<file path="src/rtl/retire_stage_pkg.sv">
// Shared ROB head packet, retire FSM states and helpers for the retire stage.
package retire_stage_pkg;

    localparam int SYS_PHYS_REG_WIDTH = 6;
    localparam int SYS_XLEN           = 32;

    typedef struct packed {
        logic                          valid;
        logic                          completed;
        logic                          precise_state_need;
        logic [SYS_XLEN-1:0]           cs_retire_pc;
        logic [SYS_PHYS_REG_WIDTH-1:0] Told;
        logic [SYS_PHYS_REG_WIDTH-1:0] Tnew;
        logic [4:0]                    arch_dest;
        logic                          is_store;
        logic                          halt;
    } ROB_ENTRY_PACKET;

    typedef enum logic [1:0] {
        RS_RUN,
        RS_RECOVER,
        RS_DRAIN,
        RS_HALTED
    } retire_state_e;

    typedef enum logic [1:0] {
        STOP_NONE,
        STOP_REC,
        STOP_HALT
    } stop_cause_e;

    function automatic logic [1:0] popcount3(input logic [2:0] m);
        return 2'(m[0]) + 2'(m[1]) + 2'(m[2]);
    endfunction

endpackage

</file>
<file path="src/rtl/retire_stage_select.sv">
// Combinational retire eligibility: contiguous prefix, one store per cycle.
module retire_select
    import retire_stage_pkg::*;
(
    input  ROB_ENTRY_PACKET [2:0] head_i,
    input  logic                  sq_ready_i,
    input  retire_state_e         state_i,
    output logic [2:0]            mask_o,
    output stop_cause_e           cause_o,
    output logic [1:0]            idx_o
);

    logic blocked;
    logic store_taken;

    always_comb begin
        mask_o      = '0;
        cause_o     = STOP_NONE;
        idx_o       = '0;
        blocked     = (state_i != RS_RUN);
        store_taken = 1'b0;
        for (int i = 0; i < 3; i++) begin
            if (!blocked) begin
                if (head_i[i].valid && head_i[i].completed &&
                    (!head_i[i].is_store || (sq_ready_i && !store_taken))) begin
                    mask_o[i]   = 1'b1;
                    store_taken = store_taken | head_i[i].is_store;
                    // The stopping entry itself retires; only younger slots are held.
                    if (head_i[i].halt) begin
                        blocked = 1'b1;
                        cause_o = STOP_HALT;
                        idx_o   = 2'(i);
                    end else if (head_i[i].precise_state_need) begin
                        blocked = 1'b1;
                        cause_o = STOP_REC;
                        idx_o   = 2'(i);
                    end
                end else begin
                    blocked = 1'b1;
                end
            end
        end
    end

endmodule

</file>
<file path="src/rtl/retire_stage.sv">
// Three-wide in-order retire: commit, freelist return, recovery and halt FSM.
module retire_stage
    import retire_stage_pkg::*;
#(
    parameter int DRAIN_CYCLES = 2
) (
    input  logic                                 clk,
    input  logic                                 rst,
    input  ROB_ENTRY_PACKET [2:0]                rob_head_pkts,
    input  logic                                 sq_retire_ready,
    output logic [2:0]                           retire_mask,
    output logic [2:0]                           fl_free_valid,
    output logic [2:0][SYS_PHYS_REG_WIDTH-1:0]   fl_free_preg,
    output logic [2:0]                           amt_we,
    output logic [2:0][4:0]                      amt_areg,
    output logic [2:0][SYS_PHYS_REG_WIDTH-1:0]   amt_preg,
    output logic                                 sq_retire_valid,
    output logic                                 rec_valid,
    output logic [SYS_XLEN-1:0]                  rec_pc,
    output logic                                 halted,
    output logic [63:0]                          retired_count
);

    localparam int CNT_W = $clog2(DRAIN_CYCLES + 1);

    retire_state_e                         state_q;
    logic [CNT_W-1:0]                      cnt_q;
    logic [2:0]                            fl_free_valid_q;
    logic [2:0][SYS_PHYS_REG_WIDTH-1:0]    fl_free_preg_q;
    logic [2:0]                            amt_we_q;
    logic [2:0][4:0]                       amt_areg_q;
    logic [2:0][SYS_PHYS_REG_WIDTH-1:0]    amt_preg_q;
    logic                                  sq_retire_valid_q;
    logic                                  rec_valid_q;
    logic [SYS_XLEN-1:0]                   rec_pc_q;
    logic                                  halted_q;
    logic [63:0]                           retired_count_q;

    logic [2:0]  sel_mask;
    stop_cause_e stop_cause;
    logic [1:0]  stop_idx;
    logic [2:0]  store_vec;

    retire_select u_select (
        .head_i     (rob_head_pkts),
        .sq_ready_i (sq_retire_ready),
        .state_i    (state_q),
        .mask_o     (sel_mask),
        .cause_o    (stop_cause),
        .idx_o      (stop_idx)
    );

    assign retire_mask = rst ? sel_mask : 3'b000;

    always_comb begin
        store_vec = '0;
        for (int i = 0; i < 3; i++) begin
            store_vec[i] = rob_head_pkts[i].is_store;
        end
    end

    always_ff @(posedge clk or negedge rst) begin
        if (!rst) begin
            state_q           <= RS_RUN;
            cnt_q             <= '0;
            fl_free_valid_q   <= '0;
            fl_free_preg_q    <= '0;
            amt_we_q          <= '0;
            amt_areg_q        <= '0;
            amt_preg_q        <= '0;
            sq_retire_valid_q <= 1'b0;
            rec_valid_q       <= 1'b0;
            rec_pc_q          <= '0;
            halted_q          <= 1'b0;
            retired_count_q   <= '0;
        end else begin
            retired_count_q   <= retired_count_q + 64'(popcount3(retire_mask));
            sq_retire_valid_q <= |(retire_mask & store_vec);
            rec_valid_q       <= 1'b0;
            for (int i = 0; i < 3; i++) begin
                // Physical register 0 is the hardwired zero and never returns to the freelist.
                fl_free_valid_q[i] <= retire_mask[i] &&
                                      (rob_head_pkts[i].arch_dest != 5'd0) &&
                                      (rob_head_pkts[i].Told != '0);
                fl_free_preg_q[i]  <= rob_head_pkts[i].Told;
                amt_we_q[i]        <= retire_mask[i] &&
                                      (rob_head_pkts[i].arch_dest != 5'd0);
                amt_areg_q[i]      <= rob_head_pkts[i].arch_dest;
                amt_preg_q[i]      <= rob_head_pkts[i].Tnew;
            end
            unique case (state_q)
                RS_RUN: begin
                    if (stop_cause == STOP_REC) begin
                        state_q     <= RS_RECOVER;
                        rec_valid_q <= 1'b1;
                        rec_pc_q    <= rob_head_pkts[stop_idx].cs_retire_pc;
                    end else if (stop_cause == STOP_HALT) begin
                        state_q  <= RS_HALTED;
                        halted_q <= 1'b1;
                    end
                end
                RS_RECOVER: begin
                    state_q <= RS_DRAIN;
                    cnt_q   <= CNT_W'(DRAIN_CYCLES);
                end
                RS_DRAIN: begin
                    cnt_q <= cnt_q - CNT_W'(1);
                    if (cnt_q <= CNT_W'(1)) begin
                        state_q <= RS_RUN;
                    end
                end
                RS_HALTED: begin
                    state_q <= RS_HALTED;
                end
            endcase
        end
    end

    assign fl_free_valid   = fl_free_valid_q;
    assign fl_free_preg    = fl_free_preg_q;
    assign amt_we          = amt_we_q;
    assign amt_areg        = amt_areg_q;
    assign amt_preg        = amt_preg_q;
    assign sq_retire_valid = sq_retire_valid_q;
    assign rec_valid       = rec_valid_q;
    assign rec_pc          = rec_pc_q;
    assign halted          = halted_q;
    assign retired_count   = retired_count_q;

endmodule

</file>
<file path="config.mk">
export PLATFORM = ihp-sg13g2
export DESIGN_NAME = retire_stage
export DESIGN_NICKNAME = d
export VERILOG_FILES = /design/src/rtl/retire_stage_pkg.sv /design/src/rtl/retire_stage_select.sv /design/src/rtl/retire_stage.sv
export SDC_FILE = /design/constraint.sdc
export NUM_CORES = 1
export LEC_CHECK = 0
export BUFFER_PORTS_ARGS = -buffer_cell sg13g2_buf_2
export CAP_MARGIN = 20
export CORE_MARGIN = 17
export CORE_UTILIZATION = 49
export DETAILED_ROUTE_END_ITERATION = 10
export GPL_TIMING_DRIVEN = 0
export PLACE_DENSITY_LB_ADDON = 0.1
export SYNTH_ARGS = -nofsm -noshare
export SYNTH_HDL_FRONTEND = slang
export SYNTH_HIERARCHICAL = 1
export SYNTH_SLANG_ARGS = --single-unit
</file>
<file path="constraint.sdc">
create_clock -name clk -period 2.75 [get_ports clk]
set_input_delay 0.55 -clock clk [delete_from_list [all_inputs] [get_ports clk]]
set_output_delay 0.55 -clock clk [all_outputs]
set_load 0.01 [all_outputs]
</file>
==> impl_metrics.ini, run 1 <==
[pwr]
power_density_nw_per_um2 = 389
p_sw_w = 0.00123
seqPwrFrac_pct = 53.3
combPwrFrac_pct = 10.2
internal_power_w = 0.00554
cellLeakagePower_nw = 589
p_clk_share_pct = 36.5
switching_share_pct = 18.2
finalPower_w = 0.00677
peakVddDrop_mv = 7.81

[placed_design]
gp_congestion = 0.674
dpl.cell_count = 977
dp.final_hpwl_um = 26400
io_buffers = 323
place_area_um2 = 15900
pre_cts_slack_ns = -0.316

[routing]
vias = 6028
wl_per_cell_um = 31.2
drc = 0
routed_wl_um = 32200
drt_iter0_drc = 329
drtPass1Iterations = 4
ant_nets = 0
viasPerCell = 5.84

[finish]
nNetsFinal = 1199
n_antenna_cell = 0
drive_gt1_share_pct = 38.1
fill_cells = 1134
final_area_um2 = 17400
fin_cells = 1032
areaGrowthSynthToFinish_pct = 38.6

[grt]
grt_max_degree = 17
grt_pass1_vias = 6410
antenna_found_initial = 0
grt_pass1_wl_um = 47100
gr-total-overflow = 0
gr-usage-all-layers_pct = 11.1

[clock_network]
cts_sinks = 160
cts_max_level = 5
ctsRootBufferMaster = buf_8
path_clk_slew_ns = 0.02
clk_latency_ns = 0.37
cts_buffers = 49
cts_buffer_depth = 3
hold_buffers = 0
cts_tree = built

[hold_path]
hold_class = primary input to flip-flop

[setup_path]
slowest_stage = dfrbpq_1
critPathMaxStageDelay_ns = 0.23
criticalPathCategory = flip-flop to flip-flop
required_ns = 3.00
arrival_ns = 2.75
cp_cell_sequence = nand2b_2 -> or2_1 -> nor4_2 -> and3_1 -> buf_1 -> nand4_1 -> nand4_1 -> buf_2 -> buf_1 -> and3_1 -> buf_2 -> buf_1 -> nand4_1 -> xnor2_1
startpoint_type = flip-flop
endpoint_kind = flip-flop
critPathMaxFanout = 8

[synthesis]
synthesis.area_um2 = 12600
synth_nets = 769
yosysUniqueCellTypes = 29
synth-warning-count = 4
syn_area_per_cell_um2 = 20.8
ys_ff_latch = 160
synth_seq_area_share_pct = 62.4
postSynthCellCount = 604

[status]
violations = max-fanout violations
outcome = finished with violations

[sta]
finalHoldViolCount = 0
tightest_slew_ns = 0.325
drv_fanout = 1
setup_ws_ns = 0.249
fin_crit_sh_pct = 91.0
max_slew_margin_pct = 87.1
whs_ns = 0.267
finalCriticalPeriod_ns = 2.50
clock_skew_ns = 0.0126
setup_violations = 0
rsz0062_at_grt = false
max_freq_mhz = 400
drv_slew = 0

[die]
fp.coreArea_um2 = 24700
start_util_pct = 50.8
ios = 324
tap_cells = 0
rows = 41
dieArea_um2 = 37700
chipHeight_um = 194
fp.dieW_um = 194

[run]
maxCapViolCount = 0
==> flip-flops by register name (all words and copies together), names as in the netlist <==
register,cells
retired_count,64
rec_pc,32
amt_preg,18
fl_free_preg,18
amt_areg,15
amt_we,3
fl_free_valid,3
cnt_q,2
state_q,2
halted,1
rec_valid,1
sq_retire_valid,1
==> area by class of cell <==
type,instances,area [um2],share of cell area (%)
repair buffers,379,3340,19.2
flip-flops and latches,160,7840,45.0
inverters,29,158,0.907
plain buffers,33,263,1.51
clock buffers,49,1500,8.64
multi-input cells,382,4300,24.7
==> cell usage after synthesis <==
master    number  area (um2)
nor4_1        11         120
and4_1         8         116
nor4_2         2        43.5
nand2b_1       4        36.3
or2_1          4        36.3
xnor2_1       44         639
nor3_2         8         131
nand4_1       16         174
xor2_1        24         348
inv_1         29         158
buf_1         26         189
and3_1         3        38.1
a22oi_1       34         369
buf_4          2        29.0
mux2_1        32         581
a21o_1         4        50.8
nor2b_1        6        54.4
nand2b_2       2        29.0
nand3_1       24         218
buf_2          5        45.4
nand3b_1       4        50.8
a21oi_1        3        27.2
dfrbpq_1     160        7840
and2_1         8        72.6
nand2_1       60         435
o21ai_1       40         363
nor2_1        19         138
or4_1          5        72.6
nor3_1        17         154
==> worst paths after layout <==
| kind | startpoint | to | slack (ns) | cells after the start |
|---|---|---|---|---|
| worst max-delay path | state_q[0]$_DFFE_PN0P_ | retired_count[24]$_DFF_PN0_ | 0.25 | 14 |
| worst min-delay path | rob_head_pkts[65] | amt_preg[10]$_DFF_PN0_ | 0.27 | 1 |
| worst max register to register | state_q[0]$_DFFE_PN0P_ | retired_count[24]$_DFF_PN0_ | 0.25 | 14 |
| worst min register to register | rec_pc[7]$_DFFE_PN0P_ | rec_pc[7]$_DFFE_PN0P_ | 0.28 | 2 |
| max in group asynchronous | rst | retired_count[56]$_DFF_PN0_ | 1.28 | 6 |
| min in group asynchronous | rst | retired_count[52]$_DFF_PN0_ | 0.72 | 3 |
==> placed cells by master, fill, tap and decap left out, types with 4 or more instances in the layout <==
| cell type | Yosys | final |
|---|---|---|
| buf_2 | 5 | 330 |
| dfrbpq_1 | 160 | 160 |
| buf_1 | 26 | 80 |
| nand2_1 | 60 | 60 |
| xnor2_1 | 44 | 44 |
| o21ai_1 | 40 | 40 |
| a22oi_1 | 34 | 34 |
| buf_8 | 0 | 33 |
| mux2_1 | 32 | 32 |
| inv_1 | 29 | 29 |
| nand3_1 | 24 | 24 |
| xor2_1 | 24 | 24 |
| nor2_1 | 19 | 19 |
| nor3_1 | 17 | 17 |
| nand4_1 | 16 | 16 |
| buf_16 | 0 | 16 |
| nor4_1 | 11 | 11 |
| and2_1 | 8 | 8 |
| and4_1 | 8 | 8 |
| nor3_2 | 8 | 8 |
| nor2b_1 | 6 | 6 |
| or4_1 | 5 | 5 |
| or2_1 | 4 | 4 |
| a21o_1 | 4 | 4 |
| nand3b_1 | 4 | 4 |
| nand2b_1 | 4 | 4 |
==> power by group through the flow <==
stage                     Combinational [W]  Sequential [W]  Clock [W]
final                              0.000692         0.00361    0.00247
after global routing               0.000757         0.00363    0.00261
after CTS                          0.000696         0.00361    0.00250
after detailed placement           0.000698         0.00363          0
after global placement             0.000660         0.00363          0
after floorplan                    0.000202         0.00367          0
==> through the flow <==
| step | utilization [%] | setup TNS, ns |
|---|---|---|
| 3_5_place_dp | 64.2 | -5.99 |
| 3_3_place_gp | 62.7 | -53.50 |
| 2_1_floorplan | - | 0 |
| 5_1_grt | 70.5 | 0 |
| 4_1_cts | 70.3 | 0 |
| 6_report | 70.5 | 0 |
==> layer usage <==
metal	wire [um]	global-route usage [%]	vias up	share of wire, %
Metal1	-	-	3079	-
Metal2	17800	28.8	2816	55
Metal3	13600	16.9	131	42
Metal4	810	0.189	2	2.5
Metal5	37	0	-	0.11
==> cells by family (layout without fill, tap and decap cells) <==
| logic type | count (synthesis) | in the layout | share of synthesized area [%] |
|---|---|---|---|
| and+or+nand+nor | 201 | 201 | 15.3 |
| xor gates and xnor gates | 68 | 68 | 7.86 |
| muxes | 32 | 32 | 4.62 |
| DFF | 160 | 160 | 62.4 |
| AOI/OAI and AO/OA | 81 | 81 | 6.45 |
| buffers and inverters | 62 | 490 | 3.35 |
==> worst max-delay path, delay by kind of cell (launching register included) <==
family / cells / cell delay [ns]
flip-flops: 1 / 0.23
XOR/XNOR: 1 / 0.12
buffers and inverters: 5 / 0.69
AND/OR/NAND/NOR: 8 / 1.36
==> what timing repair did <==
item                                    CTS  global route
setup buffers                             0             6
gates resized for setup                   0             1
endpoints found under the setup margin    0            21
Note: power is estimated with default switching activity, not from simulation.
==> run 2, diff against run 1 <==
MAX_ROUTING_LAYER = Metal4   (was not set)
==> impl_metrics.ini, run 2 (synthesis results as in run 1) <==
[clock_network]
cts_tree = built
ctsRootBufferMaster = buf_8
cts_max_level = 5
cts_sinks = 160
path_clk_slew_ns = 0.03
cts_buffers = 49
clk_latency_ns = 0.37
cts_buffer_depth = 3

[routing]
vias = 6008
wl_per_cell_um = 31.2
wl_metal3_um = 13500
drc = 0
routed-wl-metal4_um = 841
viasPerCell = 5.84
routed_wl_um = 32200
wl_metal2_um = 17800
ant_nets = 0
drt_iter0_drc = 313
drtPass1Iterations = 4

[status]
violations = max-fanout violations
outcome = finished with violations

[die]
dieArea_um2 = 37700
fp.dieW_um = 194
fp.coreArea_um2 = 24700
ios = 324
tap_cells = 0
chipHeight_um = 194
rows = 41
start_util_pct = 50.8

[pwr]
cellLeakagePower_nw = 591
peakVddDrop_mv = 6.05
power_density_nw_per_um2 = 389

[grt]
grt_pass1_vias = 6444
grt_pass1_wl_um = 47300
antenna_found_initial = 0
grt_max_degree = 17
gr-usage-all-layers_pct = 15.4
gr-total-overflow = 0

[sta]
drv_slew = 0
whs_ns = 0.270
max_slew_margin_pct = 86.7
clock_skew_ns = 0.0155
setup_violations = 0
fin_tns_setup_ns = 0
tightest_slew_ns = 0.334
drv_fanout = 1
max_freq_mhz = 403
finalHoldViolCount = 0
fin_crit_sh_pct = 90.2
finalCriticalPeriod_ns = 2.48
rsz0062_at_grt = false

[placed_design]
gp_congestion = 0.855
io_buffers = 323
dp.final_hpwl_um = 26400

[finish]
n_antenna_cell = 0
nNetsFinal = 1196
fill_cells = 1136
final_cell_mix = 330 x buf_2, 160 x dfrbpq_1, 77 x buf_1
final_common_cell = buf_2
areaGrowthSynthToFinish_pct = 38.4
post-route-util_pct = 70.4
largest_register_ff_count = 64
drive_gt1_share_pct = 38.2

[setup_path]
critPathMaxFanout = 8
criticalPathCategory = primary input to flip-flop
arrival_ns = 2.71
startpoint_type = primary input
endpoint_kind = flip-flop
required_ns = 2.98

[run]
maxCapViolCount = 0

[hold_path]
hold_class = primary input to flip-flop
run 2: changes by cell type in the layout (fill, tap and decap cells not counted), sizes merged:
cell  previous run  this run
buf            461       458
run 2: metrics by stage:
| stage | std cells | setup slack [ns] | power, W | area (um2) |
|---|---|---|---|---|
| floorplan | 604 | 0.473 | 0.00387 | 12600 |
| global placement | 927 | -1.08 | 0.00429 | 15500 |
| detailed placement | 977 | -0.316 | 0.00432 | 15900 |
| CTS | 1026 | 0.0381 | 0.00680 | 17400 |
| global route | 1029 | 0.0464 | 0.00700 | 17400 |
| finish | 1029 | 0.271 | 0.00677 | 17400 |
run 2: final timing paths:
check                                            start  slack, ns                     endpoint  cells after the start
worst min register to register  rec_pc[29]$_DFFE_PN0P_       0.28       rec_pc[29]$_DFFE_PN0P_                      2
worst max-delay path                               rst       0.27  retired_count[53]$_DFF_PN0_                     14
max in group asynchronous                          rst       1.29       amt_preg[11]$_DFF_PN0_                      6
worst max register to register  state_q[0]$_DFFE_PN0P_       0.28  retired_count[24]$_DFF_PN0_                     14
min in group asynchronous                          rst       0.70  retired_count[52]$_DFF_PN0_                      3
worst min-delay path                 rob_head_pkts[11]       0.27        amt_preg[4]$_DFF_PN0_                      1
run 2: final cells by class:
type / instances / area (um2) / area share, %
inverters: 29 / 158 / 0.908
plain buffers: 33 / 263 / 1.51
flip-flops and latches: 160 / 7840 / 45.1
multi-input cells: 382 / 4300 / 24.7
repair buffers: 376 / 3320 / 19.1
clock buffers: 49 / 1500 / 8.65
run 2: worst max-delay path: stages:
cell and delay [ns]:
buf_2 0.05, buf_1 0.17, buf_1 0.21, buf_2 0.19, buf_2 0.11, buf_1 0.15, and4_1 0.21, and4_1 0.17
buf_1 0.15, nand4_1 0.18, buf_4 0.14, buf_1 0.18, nor3_2 0.11, xor2_1 0.12
run 2: layer usage:
layer   track usage, %  vias to the layer above  share of wire, %
Metal5               -                        -                 0
Metal4           0.213                        0               2.6
Metal3            16.8                      126                42
Metal2            28.8                     2807                55
Metal1               -                     3075                 -
run 2: repair_timing:
action,4_1_cts,5_1_grt
gates resized for setup,0,2
setup buffers,0,3
hold buffers,0,0
endpoints found under the setup margin,0,21
run 2: power by group:
group | internal (W) | total, W | switching, W
Combinational | 0.000318 | 0.000690 | 0.000371
Sequential | 0.00350 | 0.00361 | 0.000106
Clock | 0.00172 | 0.00247 | 0.000748
==> run 3, diff against run 2 <==
ABC_AREA = 1   (was not set)
==> impl_metrics.ini, run 3 <==
[grt]
grt_pass1_wl_um = 47000
gr-usage-all-layers_pct = 15.2
grt_pass1_vias = 6641
gr-total-overflow = 0
grt_max_degree = 17
antenna_found_initial = 0

[synthesis]
synth_seq_area_share_pct = 61.8
synthTopCellsByCount = 160 x dfrbpq_1, 98 x nor2_1, 93 x inv_1
ys_ff_latch = 160
netlist.top_cell.by_area = dfrbpq_1
yosysUniqueCellTypes = 27
synthesis.area_um2 = 12700
synth-warning-count = 4
syn_area_per_cell_um2 = 17.5
synth_nets = 888
postSynthCellCount = 723
yosysMostFrequentCell = dfrbpq_1
synth.area.top_cells = dfrbpq_1 62%, nor2_1 5.6%, o21ai_1 5.1%, inv_1 4.0%, xnor2_1 3.8%
yosysTopAreaCellShare_pct = 61.8
synth_top_flop_cell = dfrbpq_1

[finish]
final_common_cell = buf_2
nNetsFinal = 1374
drive_gt1_share_pct = 36.7
fin_cells = 1207
post-route-util_pct = 71.6
largest_register_ff_count = 64
areaGrowthSynthToFinish_pct = 43.7
n_antenna_cell = 0
final_cell_mix = 328 x buf_2, 158 x dfrbpq_1, 122 x buf_1

[status]
outcome = finished with violations
violations = max-fanout violations, negative setup slack

[run]
maxCapViolCount = 0

[sta]
rsz0062_at_grt = true
drv_slew = 0
fin_crit_sh_pct = 108
setup_ws_ns = -0.224
max_slew_margin_pct = 88.0
max_freq_mhz = 336
finalCriticalPeriod_ns = 2.97
drv_fanout = 1
finalHoldViolCount = 0
tightest_slew_ns = 0.301
clock_skew_ns = 0.00558
setup_violations = 30

[setup_path]
arrival_ns = 3.22
startpoint_type = primary input
criticalPathCategory = primary input to flip-flop
endpoint_kind = flip-flop
crit_top_cell = nand2_2
critPathMaxFanout = 4
slowest_stage = nand4_1
r2r_slack_ns = -0.20
critPathMaxStageDelay_ns = 0.17
critPathBufInv = 7
required_ns = 3.00
cp_top_family = simple AND/OR/NAND/NOR gates

[clock_network]
clk_latency_ns = 0.37
cts_sinks = 160
path_clk_slew_ns = 0.03
hold_buffers = 0
cts_tree = built
ctsRootBufferMaster = buf_8
cts_buffer_depth = 3
cts_max_level = 5
cts_buffers = 49

[die]
rows = 42
tap_cells = 0
start_util_pct = 49.8
dieArea_um2 = 38000
chipHeight_um = 195
ios = 324
fp.coreArea_um2 = 25500
fp.dieW_um = 195

[routing]
drc = 0
drt_iter0_drc = 302
routed_wl_um = 31900
drtPass1Iterations = 4
vias = 6233
viasPerCell = 5.16
wl_per_cell_um = 26.4
ant_nets = 0

[placed_design]
io_buffers = 323
gp_congestion = 0.788
dp.final_hpwl_um = 24800
pre_cts_slack_ns = -1.30
dpl.cell_count = 1094

[pwr]
finalPower_w = 0.00574
power_density_nw_per_um2 = 315
peakVddDrop_mv = 4.85
cellLeakagePower_nw = 600

[hold_path]
hold_class = primary input to flip-flop
==> run 3: power breakdown <==
part	internal, W	total, W	switching [W]
Clock	0.00172	0.00248	0.000758
Sequential	0.00306	0.00306	0.00000548
Combinational	0.000104	0.000193	0.0000881
==> run 3: logic make-up after synthesis <==
kind of cell / Yosys count / synth area share, %
AOI/OAI and AO/OA: 94 / 6.92
xor gates and xnor gates: 45 / 5.15
buffers and inverters: 119 / 5.56
DFF: 160 / 61.8
and+or+nand+nor: 305 / 20.6
==> run 3: layout make-up <==
type	instances	area [um2]
buffer	22	167
sequential	160	7840
multi-input combinational	444	4250
clock buffer	49	1500
inverter	97	555
fill	1139	7220
timing repair buffer	435	3920
==> run 3: timing repair <==
item | in CTS | in global routing
setup buffers | 90 | 23
setup endpoints to repair | 48 | 52
resized for setup | 35 | 16
pin swaps | 27 | 29
==> run 3: routing by layer <==
layer | vias up | GRT usage (%) | wire length (um) | share of wire [%]
Metal2 | 2759 | 25.3 | 16000 | 50
Metal1 | 3409 | - | - | -
Metal3 | 65 | 19.1 | 15400 | 48
Metal5 | - | - | 0 | 0
Metal4 | 0 | 0.0232 | 438 | 1.4
==> run 3: stage by stage <==
stage | hold slack [ns] | instance area, um2 | setup TNS [ns]
after floorplan | 0.263 | 12700 | -13.31
after global placement | 0.270 | 15700 | -120.71
after detailed placement | 0.277 | 16000 | -46.53
after CTS | 0.242 | 18200 | -4.17
after global routing | 0.228 | 18200 | -14.36
final | 0.269 | 18200 | -4.50
==> run 3: final timing paths <==
| path | from | end | depth (start not counted) |
|---|---|---|---|
| worst min register to register | retired_count[63]$_DFF_PN0_ | retired_count[63]$_DFF_PN0_ | 1 |
| min in group asynchronous | rst | retired_count[51]$_DFF_PN0_ | 2 |
| worst max register to register | state_q[1]$_DFFE_PN0P_ | retired_count[61]$_DFF_PN0_ | 29 |
| worst min-delay path | rob_head_pkts[63] | amt_preg[8]$_DFF_PN0_ | 1 |
| max in group asynchronous | rst | retired_count[8]$_DFF_PN0_ | 5 |
| worst max-delay path | rob_head_pkts[53] | retired_count[61]$_DFF_PN0_ | 29 |
